**config.mk**
```make
export PLATFORM = asap7
export DESIGN_NAME = uart_tx_core_flat
export DESIGN_NICKNAME = d
export VERILOG_FILES = /design/src/rtl/uart_tx_core_if.sv /design/src/rtl/uart_tx_core.sv /design/src/flat_wrapper.sv
export SDC_FILE = /design/constraint.sdc
export NUM_CORES = 1
export LEC_CHECK = 0
export ABC_CLOCK_PERIOD_IN_PS = 218
export BUFFER_PORTS_ARGS = -buffer_cell BUFx4_ASAP7_75t_R
export CAP_MARGIN = 20
export CORE_ASPECT_RATIO = 0.75
export CORE_UTILIZATION = 40
export CORNER = BC
export DETAILED_ROUTE_END_ITERATION = 7
export SYNTH_ARGS = -nofsm -noshare
export SYNTH_HDL_FRONTEND = slang
export SYNTH_SLANG_ARGS = --single-unit
```
**constraint.sdc**
```tcl
# times in ps, capacitances in fF
create_clock -name clk_50m -period 218 [get_ports clk_50m]
set_input_delay 10.9 -clock clk_50m [delete_from_list [all_inputs] [get_ports clk_50m]]
set_output_delay 10.9 -clock clk_50m [all_outputs]
set_load 2 [all_outputs]
```
**src/rtl/uart_tx_core_if.sv**
```systemverilog
// Host-side transmit holding register port of the UART transmitter.
// The host writes bytes and watches the two LSR empty flags.
interface uart_tx_core_if;
   logic [7:0] thr_data;
   logic       thr_wr;
   logic       thr_empty;
   logic       tsr_empty;

   modport master (output thr_data, thr_wr, input thr_empty, tsr_empty);
   modport slave  (input thr_data, thr_wr, output thr_empty, tsr_empty);
endinterface

```
**src/rtl/uart_tx_core.sv**
```systemverilog
// 8250-style UART transmitter: 16x baud generator from the edge-detected 1.8432 MHz
// clock, THR/TSR pair and a start/data/parity/stop serialiser, all in clk_50m.
module uart_tx_core (
   input  logic        clk_50m,
   input  logic        rst_n,
   input  logic        uart_clk_in,
   input  logic [15:0] divisor,
   input  logic [1:0]  lcr_wls,
   input  logic        lcr_stb,
   input  logic        lcr_pen,
   input  logic        lcr_eps,
   input  logic        lcr_brk,
   uart_tx_core_if.slave thr_bus,
   output logic        baud16,
   output logic        txd,
   output logic [2:0]  state_dbg
);

   typedef enum logic [2:0] {IDLE, START, DATA, PARITY, STOP} state_t;

   state_t      state, state_n;
   logic        uclk_d, uclk_en;
   logic [15:0] cnt;
   logic [7:0]  thr_q, thr_n, tsr, tsr_n, mask_n;
   logic        thr_empty_q, thr_empty_n, tsr_empty_q, tsr_empty_n;
   logic [3:0]  tick, tick_n;
   logic [2:0]  bit_cnt, bit_n;
   logic [1:0]  wls_l, wls_n;
   logic        stb_l, stb_n, pen_l, pen_n, par_l, par_n;
   logic        txd_q, txd_n, load, stop_done;

   assign uclk_en = uart_clk_in & ~uclk_d;

   // Divisor 0 reloads 0 without pulsing, so the generator stays parked.
   always_ff @(posedge clk_50m or negedge rst_n) begin
      if (!rst_n) begin
         uclk_d <= 1'b0;
         cnt    <= 16'd0;
         baud16 <= 1'b0;
      end else begin
         uclk_d <= uart_clk_in;
         baud16 <= 1'b0;
         if (uclk_en) begin
            if (cnt <= 16'd1) begin
               cnt    <= divisor;
               baud16 <= (divisor != 16'd0);
            end else begin
               cnt <= cnt - 16'd1;
            end
         end
      end
   end

   always_ff @(posedge clk_50m or negedge rst_n) begin
      if (!rst_n) begin
         state       <= IDLE;
         thr_q       <= 8'd0;
         thr_empty_q <= 1'b1;
         tsr_empty_q <= 1'b1;
         tsr         <= 8'd0;
         tick        <= 4'd0;
         bit_cnt     <= 3'd0;
         wls_l       <= 2'd0;
         stb_l       <= 1'b0;
         pen_l       <= 1'b0;
         par_l       <= 1'b0;
         txd_q       <= 1'b1;
      end else begin
         state       <= state_n;
         thr_q       <= thr_n;
         thr_empty_q <= thr_empty_n;
         tsr_empty_q <= tsr_empty_n;
         tsr         <= tsr_n;
         tick        <= tick_n;
         bit_cnt     <= bit_n;
         wls_l       <= wls_n;
         stb_l       <= stb_n;
         pen_l       <= pen_n;
         par_l       <= par_n;
         txd_q       <= txd_n;
      end
   end

   // Stop is 16 ticks, or a second segment of 8 (wls=0) or 16 ticks when stb is set.
   assign stop_done = !stb_l ? (tick == 4'd15)
                             : (bit_cnt[0] && ((wls_l == 2'd0) ? (tick == 4'd7) : (tick == 4'd15)));

   always_comb begin
      state_n = state;
      tick_n  = tick;
      bit_n   = bit_cnt;
      tsr_n   = tsr;
      wls_n   = wls_l;
      stb_n   = stb_l;
      pen_n   = pen_l;
      par_n   = par_l;
      load    = 1'b0;
      mask_n  = 8'hFF >> (2'd3 - lcr_wls);
      if (baud16) begin
         case (state)
            IDLE: load = !thr_empty_q;
            START: begin
               tick_n = tick + 4'd1;
               if (tick == 4'd15) begin
                  state_n = DATA;
                  bit_n   = 3'd0;
               end
            end
            DATA: begin
               tick_n = tick + 4'd1;
               if (tick == 4'd15) begin
                  tsr_n = tsr >> 1;
                  if (bit_cnt == 3'd4 + {1'b0, wls_l}) begin
                     state_n = pen_l ? PARITY : STOP;
                     bit_n   = 3'd0;
                  end else begin
                     bit_n = bit_cnt + 3'd1;
                  end
               end
            end
            PARITY: begin
               tick_n = tick + 4'd1;
               if (tick == 4'd15) begin
                  state_n = STOP;
                  bit_n   = 3'd0;
               end
            end
            STOP: begin
               tick_n = tick + 4'd1;
               if (tick == 4'd15) bit_n = bit_cnt + 3'd1;
               if (stop_done) begin
                  if (!thr_empty_q) begin
                     load = 1'b1;
                  end else begin
                     state_n = IDLE;
                     tick_n  = 4'd0;
                     bit_n   = 3'd0;
                  end
               end
            end
            default: state_n = IDLE;
         endcase
      end
      if (load) begin
         state_n = START;
         tick_n  = 4'd0;
         bit_n   = 3'd0;
         tsr_n   = thr_q;
         wls_n   = lcr_wls;
         stb_n   = lcr_stb;
         pen_n   = lcr_pen;
         par_n   = (^(thr_q & mask_n)) ^ ~lcr_eps;
      end
   end

   // A write in the transfer cycle wins: TSR takes the old byte, THR stays full.
   always_comb begin
      thr_n       = thr_bus.thr_wr ? thr_bus.thr_data : thr_q;
      thr_empty_n = thr_bus.thr_wr ? 1'b0 : (load ? 1'b1 : thr_empty_q);
      tsr_empty_n = (state_n == IDLE) & thr_empty_n;
      case (state_n)
         START:   txd_n = 1'b0;
         DATA:    txd_n = tsr_n[0];
         PARITY:  txd_n = par_n;
         default: txd_n = 1'b1;
      endcase
   end

   assign thr_bus.thr_empty = thr_empty_q;
   assign thr_bus.tsr_empty = tsr_empty_q;
   assign txd               = txd_q & ~lcr_brk;
   assign state_dbg         = state;

endmodule

```
**src/flat_wrapper.sv**
```systemverilog
// flat-port wrapper written by rule: the top's interface ports become plain ports
module uart_tx_core_flat 
  (clk_50m, rst_n, uart_clk_in, divisor, lcr_wls, lcr_stb, lcr_pen, lcr_eps, lcr_brk, baud16, txd, state_dbg, thr_bus_thr_data, thr_bus_thr_wr, thr_bus_thr_empty, thr_bus_tsr_empty);
  uart_tx_core_if thr_bus_i ();
  input  logic clk_50m;
  input  logic rst_n;
  input  logic uart_clk_in;
  input  logic [15:0] divisor;
  input  logic [1:0] lcr_wls;
  input  logic lcr_stb;
  input  logic lcr_pen;
  input  logic lcr_eps;
  input  logic lcr_brk;
  output logic baud16;
  output logic txd;
  output logic [2:0] state_dbg;
  input wire logic [$bits(thr_bus_i.thr_data)-1:0] thr_bus_thr_data;
  input wire logic [$bits(thr_bus_i.thr_wr)-1:0] thr_bus_thr_wr;
  output wire logic [$bits(thr_bus_i.thr_empty)-1:0] thr_bus_thr_empty;
  output wire logic [$bits(thr_bus_i.tsr_empty)-1:0] thr_bus_tsr_empty;
  assign thr_bus_i.thr_data = thr_bus_thr_data;
  assign thr_bus_i.thr_wr = thr_bus_thr_wr;
  assign thr_bus_thr_empty = thr_bus_i.thr_empty;
  assign thr_bus_tsr_empty = thr_bus_i.tsr_empty;
  uart_tx_core u_core (.clk_50m(clk_50m), .rst_n(rst_n), .uart_clk_in(uart_clk_in), .divisor(divisor), .lcr_wls(lcr_wls), .lcr_stb(lcr_stb), .lcr_pen(lcr_pen), .lcr_eps(lcr_eps), .lcr_brk(lcr_brk), .thr_bus(thr_bus_i), .baud16(baud16), .txd(txd), .state_dbg(state_dbg));
endmodule
```
Word level (Yosys, flattened, before mapping) --
Index checks and enable logic that the tools add are counted.
Cells by class: $add $sub $neg 5, $lt $le $gt $ge 1, equal/unequal tests 12, shifts and indexed selects 1, mux-type cells 41, bitwise operators 8, reductions and logical operators 17
Operators with widths (count):
- 3-bit two-way mux | 17
- 8-bit two-way mux | 4
- 16-bit by 1-bit <= comparator with 1-bit output, second input constant | 1
- 16-bit two-way mux | 1
- 4-bit two-way mux | 4
- 16-bit nonzero test | 1
- 16-bit by 1-bit subtractor with 16-bit output, second input constant | 1
- 3-bit case mux with 5 select lines | 1
- 3-bit by 2-bit equality test with 1-bit output, second input constant | 4
- 1-bit two-way mux | 10
- 3-bit case mux with 3 select lines | 1
- 8-bit bitwise AND | 1
- 4-bit case mux with 2 select lines | 1
- 8-bit parity | 1
- 8-bit by 2-bit >> shifter with 8-bit output, first input constant | 1
- 3-bit by 1-bit equality test with 1-bit output, second input constant | 2
- 3-bit logical NOT | 2
- 3-bit by 1-bit != test with 1-bit output, second input constant | 2
- 2-bit nonzero test | 3
- 4-bit by 1-bit adder with 4-bit output, second input constant | 1
- 4-bit by 3-bit equality test with 1-bit output, second input constant | 1
- 4-bit equality test, second input constant | 1
- 4-bit AND reduction | 1
- 4-bit nonzero test | 1
- other kinds (18) | 22
Word-level totals: flip-flop bits (word level) 52, input bits 34, word-level logic and storage cells 101

Logic depth before layout (Yosys ltp) --
Gate-level depths: netlist of the first run.
word-level depth 10, gate-level depth with buffers 8

Least setup slack after synthesis of the first run --
OpenSTA, ideal clock, no wires.
kind reg2reg, start point reg u_core.tick[1], end point reg u_core.txd_q, library setup time 14.5 ps, arrival time 208.9 ps, setup slack -5.5 ps, cell stages (with the launch flop) 8, buffers on the path 1, period minus slack after synthesis 223.5 ps, cell sequence DFFASRHQNx1 > OR4x1 > OR5x1 > BUFx6f > AND2x2 > OR3x1 > AOI221x1 > OR3x2
On the way: cells in the longest elaborated chain, start to end 10, elaborated cells on any way between the ends 24
RTL lines:
- from (decl) | RTL line uart_tx_core.sv:26 | logic [3:0] tick, tick_n;
- from (signal assigned) | RTL line uart_tx_core.sv:74 | tick <= tick_n;
- 4-bit equality test / 4-bit by 3-bit equality test with 1-bit output (equally long branches)
- 1-bit two-way mux | RTL line uart_tx_core.sv:86 | : (bit_cnt[0] && ((wls_l == 2'd0) ? (tick == 4'd7) : (tick == 4'd15)));
- 1-bit logical AND | RTL line uart_tx_core.sv:86
- 1-bit two-way mux | RTL line uart_tx_core.sv:85 | assign stop_done = !stb_l ? (tick == 4'd15)
- 3-bit two-way mux / 1-bit two-way mux (equally long branches) | RTL line uart_tx_core.sv:131 | if (stop_done) begin
- 3-bit case mux with 5 select lines / 1-bit case mux with 2 select lines (equally long branches) | RTL line uart_tx_core.sv:100 | case (state)
- 3-bit two-way mux / 1-bit two-way mux (equally long branches) | RTL line uart_tx_core.sv:99 | if (baud16) begin
- 3-bit two-way mux | RTL line uart_tx_core.sv:144 | if (load) begin
- 3-bit by 2-bit equality test with 1-bit output / 3-bit by 1-bit equality test with 1-bit output (equally long branches) | RTL line uart_tx_core.sv:161 | case (state_n)
- 1-bit case mux with 3 select lines (*) | RTL line uart_tx_core.sv:161
- net u_core.txd_n | RTL line uart_tx_core.sv:30 | logic txd_q, txd_n, load, stop_done;
- to (signal assigned) | RTL line uart_tx_core.sv:80 | txd_q <= txd_n;
- to (decl) | RTL line uart_tx_core.sv:30
The timed path passes the listed nets; every way through them passes the cells marked *. The select of a mux whose other input is x is not followed. A chain may end at the register's enable or synchronous reset.

Worst setup path after layout of the first run --
start point reg u_core.tick[2], end point reg u_core.tsr[5]
On the way: cells in the longest elaborated chain, start to end 9, elaborated cells on any way between the ends 13
RTL lines:
- 4-bit equality test / 4-bit by 3-bit equality test with 1-bit output (equally long branches) | RTL line uart_tx_core.sv:85, uart_tx_core.sv:86, uart_tx_core.sv:111
- 1-bit two-way mux | RTL line uart_tx_core.sv:86
- 1-bit logical AND | RTL line uart_tx_core.sv:86
- 1-bit two-way mux | RTL line uart_tx_core.sv:85
- 1-bit two-way mux | RTL line uart_tx_core.sv:131
- 1-bit case mux with 2 select lines | RTL line uart_tx_core.sv:100
- 1-bit two-way mux | RTL line uart_tx_core.sv:99
- 2-bit nonzero test (no line)
- 3-bit AND reduction (no line)
- to (signal assigned) | RTL line uart_tx_core.sv:73 | tsr <= tsr_n;
- to (decl) | RTL line uart_tx_core.sv:24 | logic [7:0] thr_q, thr_n, tsr, tsr_n, mask_n;
Parallel ways exist; a longest one is shown, timed or not.

==> results of run 1 <==
[power groups by stage]
stage,combinational (mW),sequential (mW),clock [mW]
6_report,0.198,0.302,0.247
3_3_place_gp,0.174,0.309,0
2_1_floorplan,0.106,0.315,0
4_1_cts,0.197,0.301,0.251
5_1_grt,0.207,0.304,0.262
3_5_place_dp,0.175,0.310,0
[layout by cell type, fill, tap and decap left out, types with 2 or more instances in the layout]
cell / count
AO22x1_ASAP7_75t_R: 3
AND4x1_ASAP7_75t_R: 5
OAI22x1_ASAP7_75t_R: 9
AO21x1_ASAP7_75t_R: 54
AOI21x1_ASAP7_75t_R: 5
AO32x1_ASAP7_75t_R: 6
NAND3x1_ASAP7_75t_R: 2
OR4x1_ASAP7_75t_R: 4
NAND2x1_ASAP7_75t_R: 14
INVx1_ASAP7_75t_R: 35
TIEHIx1_ASAP7_75t_R: 52
OA21x2_ASAP7_75t_R: 16
OR5x1_ASAP7_75t_R: 5
BUFx2_ASAP7_75t_R: 51
AO31x2_ASAP7_75t_R: 2
BUFx4_ASAP7_75t_R: 45
XNOR2x2_ASAP7_75t_R: 8
AND2x2_ASAP7_75t_R: 22
OAI21x1_ASAP7_75t_R: 7
AND5x1_ASAP7_75t_R: 3
XOR2x2_ASAP7_75t_R: 2
BUFx12_ASAP7_75t_R: 2
OA211x2_ASAP7_75t_R: 4
BUFx3_ASAP7_75t_R: 31
BUFx6f_ASAP7_75t_R: 2
AND3x1_ASAP7_75t_R: 16
DFFASRHQNx1_ASAP7_75t_R: 52
OR3x1_ASAP7_75t_R: 6
NOR2x1_ASAP7_75t_R: 21
OR2x2_ASAP7_75t_R: 4
AOI22x1_ASAP7_75t_R: 3
AO221x1_ASAP7_75t_R: 3
[worst paths after layout]
path	to	from	slack [ps]
min in group asynchronous	u_core.thr_bus.tsr_empty	rst_n	7
worst max-delay path	u_core.tsr[5]	u_core.tick[2]	4
worst min register to register	u_core.cnt[15]	u_core.cnt[15]	48
worst min-delay path	u_core.thr_bus.thr_empty	thr_bus_thr_wr	4
worst max register to register	u_core.tsr[5]	u_core.tick[2]	4
max in group asynchronous	u_core.tsr[0]	rst_n	146
[metrics by stage]
stage          setup TNS, ps  util (%)  cells  cell area [µm²]
2_1_floorplan         -2.340         -    386            49.21
3_3_place_gp               0     49.44    509            56.61
3_5_place_dp               0     49.44    509            56.61
4_1_cts                    0     53.57    567            61.34
5_1_grt                    0     53.92    571            61.75
6_report                   0     53.92    571            61.75
[worst reg2reg max path, delay by kind of cell (launching register included)]
| kind | cells | stage delay, ps |
|---|---|---|
| AND/OR/NAND/NOR | 3 | 91 |
| buffers and inverters | 2 | 37 |
| flip-flops | 1 | 47 |
| AO/OA/AOI/OAI | 2 | 37 |
[logic make-up after synthesis]
family	count (synthesis)	share of synthesized area, %
compound gates	117	27.47
simple gates	105	20.95
flops	52	41.96
buf+inv	50	6.114
xor+xnor	10	3.414
other cells	1	0.09311
[timing repair]
item	4_1_cts	5_1_grt
setup buffers	0	3
hold buffers	50	1
resized for setup	0	1
hold endpoints to repair	77	1
endpoints found under the setup margin	0	3
[flip-flops by register name (all words and copies together) (netlist names)]
| name | cells |
|---|---|
| u_core.tsr | 8 |
| u_core.thr_bus.tsr_empty | 1 |
| u_core.wls_l | 2 |
| u_core.par_l | 1 |
| u_core.stb_l | 1 |
| u_core.tick | 4 |
| u_core.uclk_d | 1 |
| u_core.thr_bus.thr_empty | 1 |
| u_core.cnt | 16 |
| u_core.state_dbg | 3 |
| u_core.txd_q | 1 |
| u_core.pen_l | 1 |
| u_core.bit_cnt | 3 |
| u_core.thr_q | 8 |
| u_core.baud16 | 1 |
[metal layers]
| layer | GRT usage, % | vias to the layer above | wire length (µm) |
|---|---|---|---|
| M1 | - | 1468 | - |
| M2 | 20.81 | 2121 | 462 |
| M3 | 13.35 | 191 | 431 |
| M4 | 2.085 | 28 | 87 |
| M5 | 1.702 | 0 | 27 |
| M6 | 0 | 0 | 0 |
| M7 | 0 | - | 0 |
[cell type report]
type,instances,area [µm²]
flip-flops and latches,52,19.71
inverters,35,1.531
tie cells,52,2.274
clock buffers,7,0.9769
multi-input cells,232,24.36
repair buffers,124,10.80
fillers,645,52.77
well taps,68,1.983
clock inverters,1,0.1021
==> tab_implementation.tex, run 1 <==
\begin{tabular}{lr}
\hline
Metric & Value \\
\hline
\multicolumn{2}{l}{\textbf{Floorplan}} \\
\quad Number of top-level design ports & 41 \\
\quad Effective utilization at floorplan & 41.02\% \\
\quad Horizontal extent of the die & 14.51 µm \\
\quad Site Rows & 34 \\
\quad Die Y & 11.39 µm \\
\quad Core area & 114.5 µm² \\
\quad Total Die Area & 165.2 µm² \\
\multicolumn{2}{l}{\textbf{Placed design}} \\
\quad Post-Place Worst Slack & 5.944 ps \\
\quad RD Place Congestion & 0.5173 \\
\quad Number of port buffers & 40 \\
\quad Half-perimeter wire length after placement & 732.9 µm \\
\multicolumn{2}{l}{\textbf{Min path}} \\
\quad Path type of the worst min-delay path & primary input to flip-flop \\
\quad Hold path cells & 3 \\
\multicolumn{2}{l}{\textbf{Pwr}} \\
\quad Share of total power in the clock network & 33.1\% \\
\quad Total power divided by cell area & 12090 mW/mm² \\
\quad Internal power component & 515.6 µW \\
\quad Seq pwr share & 40.4\% \\
\quad Total Power & 746.7 µW \\
\quad Share of total power in combinational logic & 26.5\% \\
\quad Sw power & 231.0 µW \\
\quad Static leakage & 36.14 nW \\
\quad Worst IR Drop VDD & 0.004450 V \\
\quad Switching share of total power & 30.94\% \\
\multicolumn{2}{l}{\textbf{Logic synthesis}} \\
\quad Commonest cells post-synth & AO21x1\_ASAP7\_75t\_R, DFFASRHQNx1\_ASAP7\_75t\_R, INVx1\_ASAP7\_75t\_R, AND2x2\_ASAP7\_75t\_R, NOR2x1\_ASAP7\_75t\_R \\
\quad Share of Yosys cell area claimed by the top area cell type & 41.96\% \\
\quad Syn\_area\_per\_cell & 0.1402 µm² \\
\quad Most instantiated flip-flop cell in the synthesis netlist & DFFASRHQNx1\_ASAP7\_75t\_R \\
\quad Biggest area consumer among synthesized cells & DFFASRHQNx1\_ASAP7\_75t\_R \\
\quad Synth area leaders & DFFASRHQNx1\_ASAP7\_75t\_R, AO21x1\_ASAP7\_75t\_R, AND2x2\_ASAP7\_75t\_R, NOR2x1\_ASAP7\_75t\_R, OA21x2\_ASAP7\_75t\_R \\
\quad Share of flip-flops with an asynchronous set or reset & 100.0\% \\
\quad Part of the Yosys area used for sequential elements & 41.96\% \\
\quad Synthesized instance count & 335 \\
\quad Seq cells post-synth & 52 \\
\quad Cell area after synthesis & 46.98 µm² \\
\quad Dominant cell by count in the synthesized netlist & AO21x1\_ASAP7\_75t\_R \\
\quad Unique cell type count in the Yosys netlist & 37 \\
\quad Yosys Warn Count & 1 \\
\multicolumn{2}{l}{\textbf{Timing}} \\
\quad Post-route worst setup slack & 4.393 ps \\
\quad Max frequency & 4682 MHz \\
\quad Final period utilization & 97.98\% \\
\quad Worst hold slack after final layout & 3.616 ps \\
\quad Maximum clock skew at final layout & 4.853 ps \\
\quad Final setup vio count & 0 \\
\quad Pin slew with the least headroom to its limit & 103.9 ps \\
\quad Worst slew slack as a fraction of its limit & 67.53\% \\
\quad RSZ-0062 raised after global routing & no \\
\quad Max-slew violation total from the final report & 0 \\
\quad Final critical-path required period & 213.6 ps \\
\quad Endpoints failing hold & 0 \\
\multicolumn{2}{l}{\textbf{Worst setup path}} \\
\quad Path type of the worst setup path & flip-flop to flip-flop \\
\quad Critical Path Max Stage Delay & 47 ps \\
\quad Buf+Inv Stages, Crit Path & 2 \\
\quad Slowest stage cell, crit path & DFFASRHQNx1\_ASAP7\_75t\_R \\
\quad Crit path DAT & 255 ps \\
\quad Total stage count of the critical path & 7 \\
\quad Critical-path maximum fanout & 16 \\
\quad Crit path max-delay family & simple AND/OR/NAND/NOR gates \\
\quad Crit path cell chain & BUFx3 -> OR3x1 -> OR5x1 -> AO31x2 -> BUFx6f -> AND2x2 -> AO21x1 \\
\quad Worst path required time & 260 ps \\
\quad Worst Setup End Kind & flip-flop \\
\quad Worst setup SP type & flip-flop \\
\quad R2R depth & 7 \\
\multicolumn{2}{l}{\textbf{Clocking}} \\
\quad TritonCTS clock tree & built \\
\quad Clock buffer count from CTS & 5 \\
\quad TritonCTS sink count & 52 \\
\quad Buffers from clock root to sink, at most & 2 \\
\quad Clock-pin slew on the worst setup and hold paths & 24 ps \\
\quad H-Tree Level Count & 2 \\
\quad Clock Tree Root & BUFx4\_ASAP7\_75t\_R \\
\quad Clock latency of the later-clocked register in the worst-skew pair & 46 ps \\
\multicolumn{2}{l}{\textbf{Route}} \\
\quad First drt pass iteration count & 3 \\
\quad Vias & 3808 \\
\quad DRT iter0 DRCs & 106 \\
\quad Vias per std cell & 6.669 \\
\quad Number of routed nets with antenna violations & 0 \\
\quad Routed wirelength normalized by instance count & 1.765 µm \\
\quad Post-route DRC & 0 \\
\quad Final routed wirelength across all metal layers & 1008 µm \\
\multicolumn{2}{l}{\textbf{Global route}} \\
\quad Total global-route track usage & 7.736\% \\
\quad Via count of the first global-routing pass & 3393 \\
\quad Largest net degree at the start of global routing & 31 \\
\quad Overflow left after global routing & 0 \\
\quad Wire length of the first global-routing pass & 1630 µm \\
\multicolumn{2}{l}{\textbf{Layout}} \\
\quad Final layout net count & 536 \\
\quad Area growth from synthesis to layout & 31.44\% \\
\quad Share of layout cells above drive strength 1 & 38.97\% \\
\quad Antenna cells & 0 \\
\multicolumn{2}{l}{\textbf{Run status}} \\
\quad Outcome & complete, no violations \\
\multicolumn{2}{l}{\textbf{Flow run}} \\
\quad Max-Cap Viols & 0 \\
\hline
\end{tabular}
Note: power is estimated with default switching activity, not from simulation.
==> run 2: changes to the inputs <==
- ABC_AREA: default -> 1
- REMOVE_ABC_BUFFERS: default -> 1
==> run 2 against run 1 <==
Effect of this change:
- area after synthesis rose by 9.6%
- via count rose by 1.9%
- critical path depth rose by 2
- total power rose by 72%
- highest routed layer unchanged
==> tab_implementation.tex, run 2 <==
\begin{tabular}{lr}
\hline
Metric & Value \\
\hline
\multicolumn{2}{l}{\textbf{Route}} \\
\quad Routed wirelength normalized by instance count & 1.620 µm (was 1.765 µm) \\
\quad Final routed wirelength across all metal layers & 1029 µm (was 1008 µm) \\
\quad Vias per std cell & 6.110 (was 6.669) \\
\quad Number of routed nets with antenna violations & 0 (unchanged) \\
\quad M4 layer wire length in the routed design & 65 µm (was 87 µm) \\
\quad Wl on M2 & 466 µm (was 462 µm) \\
\quad Post-route DRC & 0 (unchanged) \\
\quad Wire length on M3 & 461 µm (was 431 µm) \\
\quad DRT iter0 DRCs & 88 (was 106) \\
\quad First drt pass iteration count & 4 (was 3) \\
\quad Vias & 3880 (was 3808) \\
\multicolumn{2}{l}{\textbf{Pwr}} \\
\quad Worst IR Drop VDD & 0.004659 V (was 0.004450 V) \\
\quad Internal power component & 747.7 µW (was 515.6 µW) \\
\quad Static leakage & 38.32 nW (was 36.14 nW) \\
\quad Share of total power in the clock network & 15.7\% (was 33.1\%) \\
\quad Total power divided by cell area & 18910 mW/mm² (was 12090 mW/mm²) \\
\quad Seq pwr share & 35.0\% (was 40.4\%) \\
\quad Sw power & 536.0 µW (was 231.0 µW) \\
\quad Total Power & 1.284 mW (was 746.7 µW) \\
\quad Switching share of total power & 41.75\% (was 30.94\%) \\
\quad Share of total power in combinational logic & 49.3\% (was 26.5\%) \\
\multicolumn{2}{l}{\textbf{Timing}} \\
\quad Maximum clock skew at final layout & 4.100 ps (was 4.853 ps) \\
\quad Max-slew violation total from the final report & 0 (unchanged) \\
\quad Max frequency & 4685 MHz (was 4682 MHz) \\
\quad Final critical-path required period & 213.5 ps (was 213.6 ps) \\
\quad RSZ-0062 raised after global routing & yes (was no) \\
\quad Worst hold slack after final layout & 3.181 ps (was 3.616 ps) \\
\quad Worst slew slack as a fraction of its limit & 48.96\% (was 67.53\%) \\
\quad Endpoints failing hold & 0 (unchanged) \\
\quad Final period utilization & 97.92\% (was 97.98\%) \\
\quad Final setup vio count & 0 (unchanged) \\
\quad Pin slew with the least headroom to its limit & 163.3 ps (was 103.9 ps) \\
\multicolumn{2}{l}{\textbf{Run status}} \\
\quad Outcome & complete, no violations (unchanged) \\
\multicolumn{2}{l}{\textbf{Worst setup path}} \\
\quad Worst setup path endpoint & u\_core.tsr[2] (was u\_core.tsr[5]) \\
\quad Crit path max-delay family & simple AND/OR/NAND/NOR gates (unchanged) \\
\quad Crit path DAT & 245 ps (was 255 ps) \\
\quad Path type of the worst setup path & flip-flop to flip-flop (unchanged) \\
\quad Total stage count of the critical path & 9 (was 7) \\
\quad Reg2Reg Launch Point & u\_core.tick[1] (was u\_core.tick[2]) \\
\quad Endpoint of the most critical register-to-register path & u\_core.tsr[2] (was u\_core.tsr[5]) \\
\quad Crit path cell chain & NOR2x2 -> NAND2x2 -> AOI21x1 -> AOI21x1 -> NAND2x2 -> NAND2x2 -> BUFx3 -> OA22x2 -> OAI21x1 (was BUFx3 -> OR3x1 -> OR5x1 -> AO31x2 -> BUFx6f -> AND2x2 -> AO21x1) \\
\quad Worst setup SP type & flip-flop (unchanged) \\
\quad Buf+Inv Stages, Crit Path & 1 (was 2) \\
\quad Critical Path Most Common Cell & NAND2x2\_ASAP7\_75t\_R \\
\quad Worst Setup End Kind & flip-flop (unchanged) \\
\quad Slowest stage cell, crit path & DFFASRHQNx1\_ASAP7\_75t\_R (unchanged) \\
\quad CP startpoint & u\_core.tick[1] (was u\_core.tick[2]) \\
\quad Critical-path maximum fanout & 9 (was 16) \\
\quad Critical Path Max Stage Delay & 52 ps (was 47 ps) \\
\quad Slack of the worst reg-to-reg path & 5 ps (was 4 ps) \\
\quad R2R depth & 9 (was 7) \\
\quad Worst path required time & 250 ps (was 260 ps) \\
\multicolumn{2}{l}{\textbf{Layout}} \\
\quad Final layout net count & 596 (was 536) \\
\quad Antenna cells & 0 (unchanged) \\
\quad Number of non-filler instances in the completed layout & 635 (was 571) \\
\quad Share of layout cells above drive strength 1 & 38.01\% (was 38.97\%) \\
\quad Leading cell type in the layout, fill and taps excluded & BUFx2\_ASAP7\_75t\_R (was AO21x1\_ASAP7\_75t\_R) \\
\quad Area growth from synthesis to layout & 31.90\% (was 31.44\%) \\
\quad Most frequent cells in the layout & BUFx2\_ASAP7\_75t\_R, DFFASRHQNx1\_ASAP7\_75t\_R, TIEHIx1\_ASAP7\_75t\_R (was AO21x1\_ASAP7\_75t\_R, DFFASRHQNx1\_ASAP7\_75t\_R, TIEHIx1\_ASAP7\_75t\_R) \\
\quad Number of flip-flops under the largest register name & 16 (unchanged) \\
\quad Register with the most flip-flops & u\_core.cnt (unchanged) \\
\quad Largest registers in the final layout & u\_core.cnt (16), u\_core.thr\_q (8), u\_core.tsr (8) (unchanged) \\
\quad Post-layout utilization of the core & 53.44\% (was 53.92\%) \\
\quad Final Cell Area & 67.88 µm² (was 61.75 µm²) \\
\multicolumn{2}{l}{\textbf{Logic synthesis}} \\
\quad Share of Yosys cell area claimed by the top area cell type & 38.30\% (was 41.96\%) \\
\quad Cell area after synthesis & 51.47 µm² (was 46.98 µm²) \\
\quad Unique cell type count in the Yosys netlist & 39 (was 37) \\
\quad Yosys Warn Count & 1 (unchanged) \\
\quad Biggest area consumer among synthesized cells & DFFASRHQNx1\_ASAP7\_75t\_R (unchanged) \\
\quad Seq cells post-synth & 52 (unchanged) \\
\quad Dominant cell by count in the synthesized netlist & DFFASRHQNx1\_ASAP7\_75t\_R (was AO21x1\_ASAP7\_75t\_R) \\
\quad Share of flip-flops with an asynchronous set or reset & 100.0\% (unchanged) \\
\quad Most instantiated flip-flop cell in the synthesis netlist & DFFASRHQNx1\_ASAP7\_75t\_R (unchanged) \\
\quad Syn\_area\_per\_cell & 0.1369 µm² (was 0.1402 µm²) \\
\quad Commonest cells post-synth & DFFASRHQNx1\_ASAP7\_75t\_R, INVx1\_ASAP7\_75t\_R, NOR2x1\_ASAP7\_75t\_R, OAI21x1\_ASAP7\_75t\_R, NAND2x1\_ASAP7\_75t\_R (was AO21x1\_ASAP7\_75t\_R, DFFASRHQNx1\_ASAP7\_75t\_R, INVx1\_ASAP7\_75t\_R, AND2x2\_ASAP7\_75t\_R, NOR2x1\_ASAP7\_75t\_R) \\
\quad Part of the Yosys area used for sequential elements & 38.30\% (was 41.96\%) \\
\quad Synthesized instance count & 376 (was 335) \\
\quad Synth area leaders & DFFASRHQNx1\_ASAP7\_75t\_R, OAI21x1\_ASAP7\_75t\_R, NOR2x1\_ASAP7\_75t\_R, NAND2x1\_ASAP7\_75t\_R, AO21x1\_ASAP7\_75t\_R (was DFFASRHQNx1\_ASAP7\_75t\_R, AO21x1\_ASAP7\_75t\_R, AND2x2\_ASAP7\_75t\_R, NOR2x1\_ASAP7\_75t\_R, OA21x2\_ASAP7\_75t\_R) \\
\multicolumn{2}{l}{\textbf{Placed design}} \\
\quad Number of port buffers & 40 (unchanged) \\
\quad Half-perimeter wire length after placement & 772.4 µm (was 732.9 µm) \\
\quad Placement Cell Area & 61.56 µm² (was 56.61 µm²) \\
\quad RD Place Congestion & 0.5410 (was 0.5173) \\
\quad Number of placed instances, taps included & 557 (was 509) \\
\multicolumn{2}{l}{\textbf{Min path}} \\
\quad Path type of the worst min-delay path & primary input to flip-flop (unchanged) \\
\quad Hold path cells & 5 (was 3) \\
\quad Launch point of the worst hold path & divisor[11] (was thr\_bus\_thr\_wr) \\
\multicolumn{2}{l}{\textbf{Floorplan}} \\
\quad Number of top-level design ports & 41 (unchanged) \\
\quad Total Die Area & 178.5 µm² (was 165.2 µm²) \\
\quad Effective utilization at floorplan & 40.52\% (was 41.02\%) \\
\quad Site Rows & 36 (was 34) \\
\quad Core area & 127.0 µm² (was 114.5 µm²) \\
\quad Horizontal extent of the die & 15.10 µm (was 14.51 µm) \\
\quad Die Y & 11.82 µm (was 11.39 µm) \\
\multicolumn{2}{l}{\textbf{Clocking}} \\
\quad Clock latency of the later-clocked register in the worst-skew pair & 46 ps (about the same) \\
\quad TritonCTS sink count & 52 (unchanged) \\
\quad TritonCTS clock tree & built (unchanged) \\
\quad Buffers from clock root to sink, at most & 2 (unchanged) \\
\quad Clock-pin slew on the worst setup and hold paths & 23 ps (was 24 ps) \\
\quad H-Tree Level Count & 2 (unchanged) \\
\quad Clock Tree Root & BUFx4\_ASAP7\_75t\_R (unchanged) \\
\quad Clock buffer count from CTS & 5 (unchanged) \\
\multicolumn{2}{l}{\textbf{Global route}} \\
\quad Overflow left after global routing & 0 (unchanged) \\
\quad Via count of the first global-routing pass & 3757 (was 3393) \\
\quad Wire length of the first global-routing pass & 1731 µm (was 1630 µm) \\
\quad Total global-route track usage & 7.481\% (was 7.736\%) \\
\quad Largest net degree at the start of global routing & 46 (was 31) \\
\multicolumn{2}{l}{\textbf{Flow run}} \\
\quad Max-Cap Viols & 0 (unchanged) \\
\hline
\end{tabular}
==> run 2: changes by cell type after synthesis, moves of 6 or more <==
cell,delta
OAI21x1_ASAP7_75t_R,+28
AO21x1_ASAP7_75t_R,-27
NOR2x1_ASAP7_75t_R,+23
NAND2x1_ASAP7_75t_R,+19
XOR2x2_ASAP7_75t_R,+12
AOI21x1_ASAP7_75t_R,+11
OA21x2_ASAP7_75t_R,-11
AND2x2_ASAP7_75t_R,-9
INVx1_ASAP7_75t_R,+9
AO32x1_ASAP7_75t_R,-6
==> run 2: cell type report <==
class | count | area [µm²]
fill | 718 | 59.14
multi-input combinational | 260 | 28.34
sequential | 52 | 19.71
timing repair buffer | 140 | 11.97
inverter | 51 | 2.435
tie | 52 | 2.274
tap | 72 | 2.100
clock inverter | 3 | 0.5395
clock buffer | 5 | 0.5103
==> run 2: routing by layer <==
| layer | vias up | global-route usage [%] | part of all wire (%) |
|---|---|---|---|
| M7 | - | 0 | 0 |
| M6 | 0 | 0 | 0 |
| M5 | 0 | 1.801 | 3.6 |
| M4 | 38 | 1.902 | 6.3 |
| M3 | 143 | 14.05 | 45 |
| M2 | 2135 | 18.90 | 45 |
| M1 | 1564 | - | - |
==> run 2: worst min path at each step <==
| stage | end |
|---|---|
| floorplan | u_core.thr_bus.thr_empty |
| global placement | u_core.uclk_d |
| detailed placement | u_core.uclk_d |
| CTS | u_core.stb_l |
| global route | u_core.stb_l |
| finish | u_core.cnt[11] |
==> run 2: metrics by stage <==
step	setup WS [ps]	TNS, ps
2_1_floorplan	-19.53	-182.9
3_3_place_gp	8.588	0
3_5_place_dp	5.228	0
4_1_cts	0.8855	0
5_1_grt	-2.430	-6.509
6_report	4.533	0
==> run 2: power by group through the flow <==
| stage | sequential (mW) | clock [mW] | combinational, mW |
|---|---|---|---|
| after floorplan | 0.466 | 0 | 0.459 |
| after global placement | 0.457 | 0 | 0.596 |
| after detailed placement | 0.457 | 0 | 0.599 |
| after CTS | 0.449 | 0.209 | 0.627 |
| after global routing | 0.455 | 0.217 | 0.663 |
| final | 0.449 | 0.202 | 0.633 |
==> run 2: kinds of logic after synthesis <==
kind of cell	synth area share, %
buffers and inverters	6.657
AND/OR/NAND/NOR	24.36
flip-flops	38.30
other	0.08499
AO/OA/AOI/OAI	24.67
XOR/XNOR	5.921
==> run 2: worst min-delay path: cells and delay by family <==
family	cells	cell delay (ps)
AOI/OAI and AO/OA	1	13
and+or+nand+nor	2	16
buffers and inverters	2	21
==> run 2: repair_timing <==
item | in CTS | in global routing
gates resized for setup | 0 | 2
hold endpoints to repair | 81 | 0
hold buffers | 63 | 0
endpoints found under the setup margin | 0 | 15
setup buffers | 0 | 7
==> run 3: changes to the inputs <==
==> constraint.sdc (replaced) <==
# times in ps, capacitances in fF
create_clock -name clk_50m -period 218 [get_ports clk_50m]
set_input_delay 43.6 -clock clk_50m [delete_from_list [all_inputs] [get_ports clk_50m]]
set_output_delay 43.6 -clock clk_50m [all_outputs]
set_load 2 [all_outputs]
==> run 3 against run 2 <==
Effect of this change:
- flip-flop and latch count stayed put
- worst setup slack improved by 0.79 ps
- sequential power about the same
- register-to-register slack barely moved
- sequential share of layout area grew 2.3 points
- die area did not move
- clock skew decreased by 0.70 ps
- count of clock-buffer cells in the layout increased by 2
- non-clock buffer count is 66 lower
- critical path type unchanged
- largest power group unchanged
==> tab_implementation.tex, run 3 (synthesis gave the netlist of run 2 again) <==
\begin{tabular}{lr}
\hline
Metric & Value \\
\hline
\multicolumn{2}{l}{\textbf{Clocking}} \\
\quad Clock-pin slew on the worst setup and hold paths & 23 ps (about the same) \\
\quad Clock Tree Root & BUFx4\_ASAP7\_75t\_R (unchanged) \\
\quad TritonCTS clock tree & built (unchanged) \\
\quad Clock latency of the later-clocked register in the worst-skew pair & 45 ps (was 46 ps) \\
\quad TritonCTS sink count & 52 (unchanged) \\
\quad Clock buffer count from CTS & 5 (unchanged) \\
\quad H-Tree Level Count & 2 (unchanged) \\
\quad Buffers from clock root to sink, at most & 2 (unchanged) \\
\multicolumn{2}{l}{\textbf{Route}} \\
\quad Vias & 3612 (was 3880) \\
\quad DRT iter0 DRCs & 128 (was 88) \\
\quad Routed wirelength normalized by instance count & 1.714 µm (was 1.620 µm) \\
\quad Post-route DRC & 0 (unchanged) \\
\quad First drt pass iteration count & 3 (was 4) \\
\quad Number of routed nets with antenna violations & 0 (unchanged) \\
\quad Final routed wirelength across all metal layers & 975 µm (was 1029 µm) \\
\quad Vias per std cell & 6.348 (was 6.110) \\
\multicolumn{2}{l}{\textbf{Floorplan}} \\
\quad Total Die Area & 178.5 µm² (unchanged) \\
\quad Site Rows & 36 (unchanged) \\
\quad Horizontal extent of the die & 15.10 µm (unchanged) \\
\quad Core area & 127.0 µm² (unchanged) \\
\quad Number of top-level design ports & 41 (unchanged) \\
\quad Die Y & 11.82 µm (unchanged) \\
\quad Effective utilization at floorplan & 40.52\% (unchanged) \\
\multicolumn{2}{l}{\textbf{Worst setup path}} \\
\quad Endpoint of the most critical register-to-register path & u\_core.bit\_cnt[0] (was u\_core.tsr[2]) \\
\quad Worst path required time & 249 ps (was 250 ps) \\
\quad Worst Setup End Kind & flip-flop (unchanged) \\
\quad Worst setup SP type & flip-flop (unchanged) \\
\quad Path type of the worst setup path & flip-flop to flip-flop (unchanged) \\
\quad Critical Path Max Stage Delay & 51 ps (was 52 ps) \\
\quad Critical-path maximum fanout & 8 (was 9) \\
\quad Worst setup path endpoint & u\_core.bit\_cnt[0] (was u\_core.tsr[2]) \\
\quad Crit path DAT & 244 ps (was 245 ps) \\
\quad Slack of the worst reg-to-reg path & 5 ps (about the same) \\
\quad Critical Path Most Common Cell & NAND2x2\_ASAP7\_75t\_R (unchanged) \\
\quad R2R depth & 9 (unchanged) \\
\quad Reg2Reg Launch Point & u\_core.tick[1] (unchanged) \\
\quad CP startpoint & u\_core.tick[1] (unchanged) \\
\quad Slowest stage cell, crit path & DFFASRHQNx1\_ASAP7\_75t\_R (unchanged) \\
\quad Crit path cell chain & NOR2x2 -> NAND2x2 -> AOI21x1 -> AOI21x1 -> NAND2x2 -> NAND2x2 -> INVx5 -> OR3x2 -> OAI21x1 (was NOR2x2 -> NAND2x2 -> AOI21x1 -> AOI21x1 -> NAND2x2 -> NAND2x2 -> BUFx3 -> OA22x2 -> OAI21x1) \\
\multicolumn{2}{l}{\textbf{Timing}} \\
\quad RSZ-0062 raised after global routing & yes (unchanged) \\
\quad Endpoints failing hold & 0 (unchanged) \\
\quad Worst slew slack as a fraction of its limit & 67.33\% (was 48.96\%) \\
\quad Max-slew violation total from the final report & 0 (unchanged) \\
\quad Final critical-path required period & 212.7 ps (was 213.5 ps) \\
\quad Final setup vio count & 0 (unchanged) \\
\quad Final period utilization & 97.56\% (was 97.92\%) \\
\quad Maximum clock skew at final layout & 3.399 ps (was 4.100 ps) \\
\quad Pin slew with the least headroom to its limit & 104.5 ps (was 163.3 ps) \\
\quad Max frequency & 4702 MHz (was 4685 MHz) \\
\multicolumn{2}{l}{\textbf{Global route}} \\
\quad Overflow left after global routing & 0 (unchanged) \\
\quad Via count of the first global-routing pass & 3393 (was 3757) \\
\quad Largest net degree at the start of global routing & 47 (was 46) \\
\quad Wire length of the first global-routing pass & 1603 µm (was 1731 µm) \\
\quad Total global-route track usage & 6.939\% (was 7.481\%) \\
\multicolumn{2}{l}{\textbf{Layout}} \\
\quad Fillers & 720 (was 718) \\
\quad Post-layout utilization of the core & 49.54\% (was 53.44\%) \\
\quad Final Cell Area & 62.93 µm² (was 67.88 µm²) \\
\quad Share of layout cells above drive strength 1 & 29.38\% (was 38.01\%) \\
\quad Number of flip-flops under the largest register name & 16 (unchanged) \\
\quad Register with the most flip-flops & u\_core.cnt (unchanged) \\
\quad Antenna cells & 0 (unchanged) \\
\quad Largest registers in the final layout & u\_core.cnt (16), u\_core.thr\_q (8), u\_core.tsr (8) (unchanged) \\
\quad Most frequent cells in the layout & DFFASRHQNx1\_ASAP7\_75t\_R, TIEHIx1\_ASAP7\_75t\_R, BUFx4\_ASAP7\_75t\_R (was BUFx2\_ASAP7\_75t\_R, DFFASRHQNx1\_ASAP7\_75t\_R, TIEHIx1\_ASAP7\_75t\_R) \\
\quad Final layout net count & 530 (was 596) \\
\quad Area growth from synthesis to layout & 22.27\% (was 31.90\%) \\
\multicolumn{2}{l}{\textbf{Flow run}} \\
\quad Max-Cap Viols & 0 (unchanged) \\
\multicolumn{2}{l}{\textbf{Pwr}} \\
\quad Static leakage & 35.21 nW (was 38.32 nW) \\
\quad Worst IR Drop VDD & 0.006252 V (was 0.004659 V) \\
\quad Total power divided by cell area & 20350 mW/mm² (was 18910 mW/mm²) \\
\multicolumn{2}{l}{\textbf{Run status}} \\
\quad Outcome & complete, no violations (unchanged) \\
\multicolumn{2}{l}{\textbf{Placed design}} \\
\quad RD Place Congestion & 0.5498 (was 0.5410) \\
\quad Half-perimeter wire length after placement & 775.3 µm (was 772.4 µm) \\
\quad Number of port buffers & 40 (unchanged) \\
\quad Placement Cell Area & 61.56 µm² (unchanged) \\
\multicolumn{2}{l}{\textbf{Min path}} \\
\quad Path type of the worst min-delay path & primary input to asynchronous set/reset pin (was primary input to flip-flop) \\
\hline
\end{tabular}
-- run 3: cell count changes in the layout (fill, tap and decap cells not counted) --
cell,before,now
BUFx2_ASAP7_75t_R,63,1
BUFx3_ASAP7_75t_R,36,32
INVx2_ASAP7_75t_R,5,3
BUFx12_ASAP7_75t_R,0,1
BUFx8_ASAP7_75t_R,0,1
CKINVDCx6p67_ASAP7_75t_R,1,0
INVx1_ASAP7_75t_R,43,44
INVx3_ASAP7_75t_R,1,2
INVx4_ASAP7_75t_R,2,1
NAND2x1_ASAP7_75t_R,32,33
NAND2x2_ASAP7_75t_R,6,5
-- run 3: timing repair --
| item | 4_1_cts | 5_1_grt |
|---|---|---|
| endpoints found under the setup margin | 0 | 12 |
| setup buffers | 0 | 3 |
| gates resized for setup | 0 | 1 |
| hold endpoints to repair | 0 | 1 |
| hold buffers | 0 | 1 |
-- run 3: how the worst min path moves through the flow --
stage	to	start	depth (start not counted)
floorplan	u_core.thr_bus.thr_empty	rst_n	0
global placement	u_core.tsr[4]	u_core.tsr[4]	1
detailed placement	u_core.tsr[6]	u_core.tsr[6]	1
CTS	u_core.uclk_d	uart_clk_in	1
global route	u_core.uclk_d	rst_n	1
finish	u_core.cnt[13]	rst_n	1
-- run 3: final cells by class --
cell class | count | area [µm²] | share of cell area (%)
Multi-Input combinational cell | 260 | 28.29 | 44.95
Sequential cell | 52 | 19.71 | 31.33
Timing Repair Buffer | 74 | 7.100 | 11.28
Inverter | 51 | 2.435 | 3.869
Tie cell | 52 | 2.274 | 3.614
Tap cell | 72 | 2.100 | 3.336
Clock buffer | 7 | 0.9185 | 1.460
Clock inverter | 1 | 0.1021 | 0.1622
-- run 3: where the power goes --
group	leakage (nW)	total (mW)	internal, mW	switching [mW]
clock network	0.843	0.234	0.111	0.123
logic	28.8	0.599	0.287	0.312
registers	5.59	0.448	0.369	0.0787
-- run 3: critical path: cells and delay by family (launching register included) --
kind,cells,cell delay [ps]
compound gates,3,40
buf+inv,1,8
flops,1,51
simple gates,5,98
-- run 3: per-stage QoR --
step	cells	TNS (ps)	power [mW]	hold WS (ps)	worst slack, ps
final	569	0	1.280	9.126	5.327
after global routing	569	-9.325	1.328	10.30	-1.882
after CTS	565	0	1.285	0.7649	0.9707
after detailed placement	557	0	1.055	37.73	5.723
after global placement	557	0	1.053	37.56	8.546
after floorplan	415	-182.9	0.9253	17.81	-19.53
-- run 3: per-layer routing --
metal	up-vias	GRT usage (%)	wire, µm
M5	0	1.659	33
M3	111	12.56	433
M6	0	0	0
M1	1432	-	-
M2	2035	18.33	456
M7	-	0	0
M4	34	1.482	52
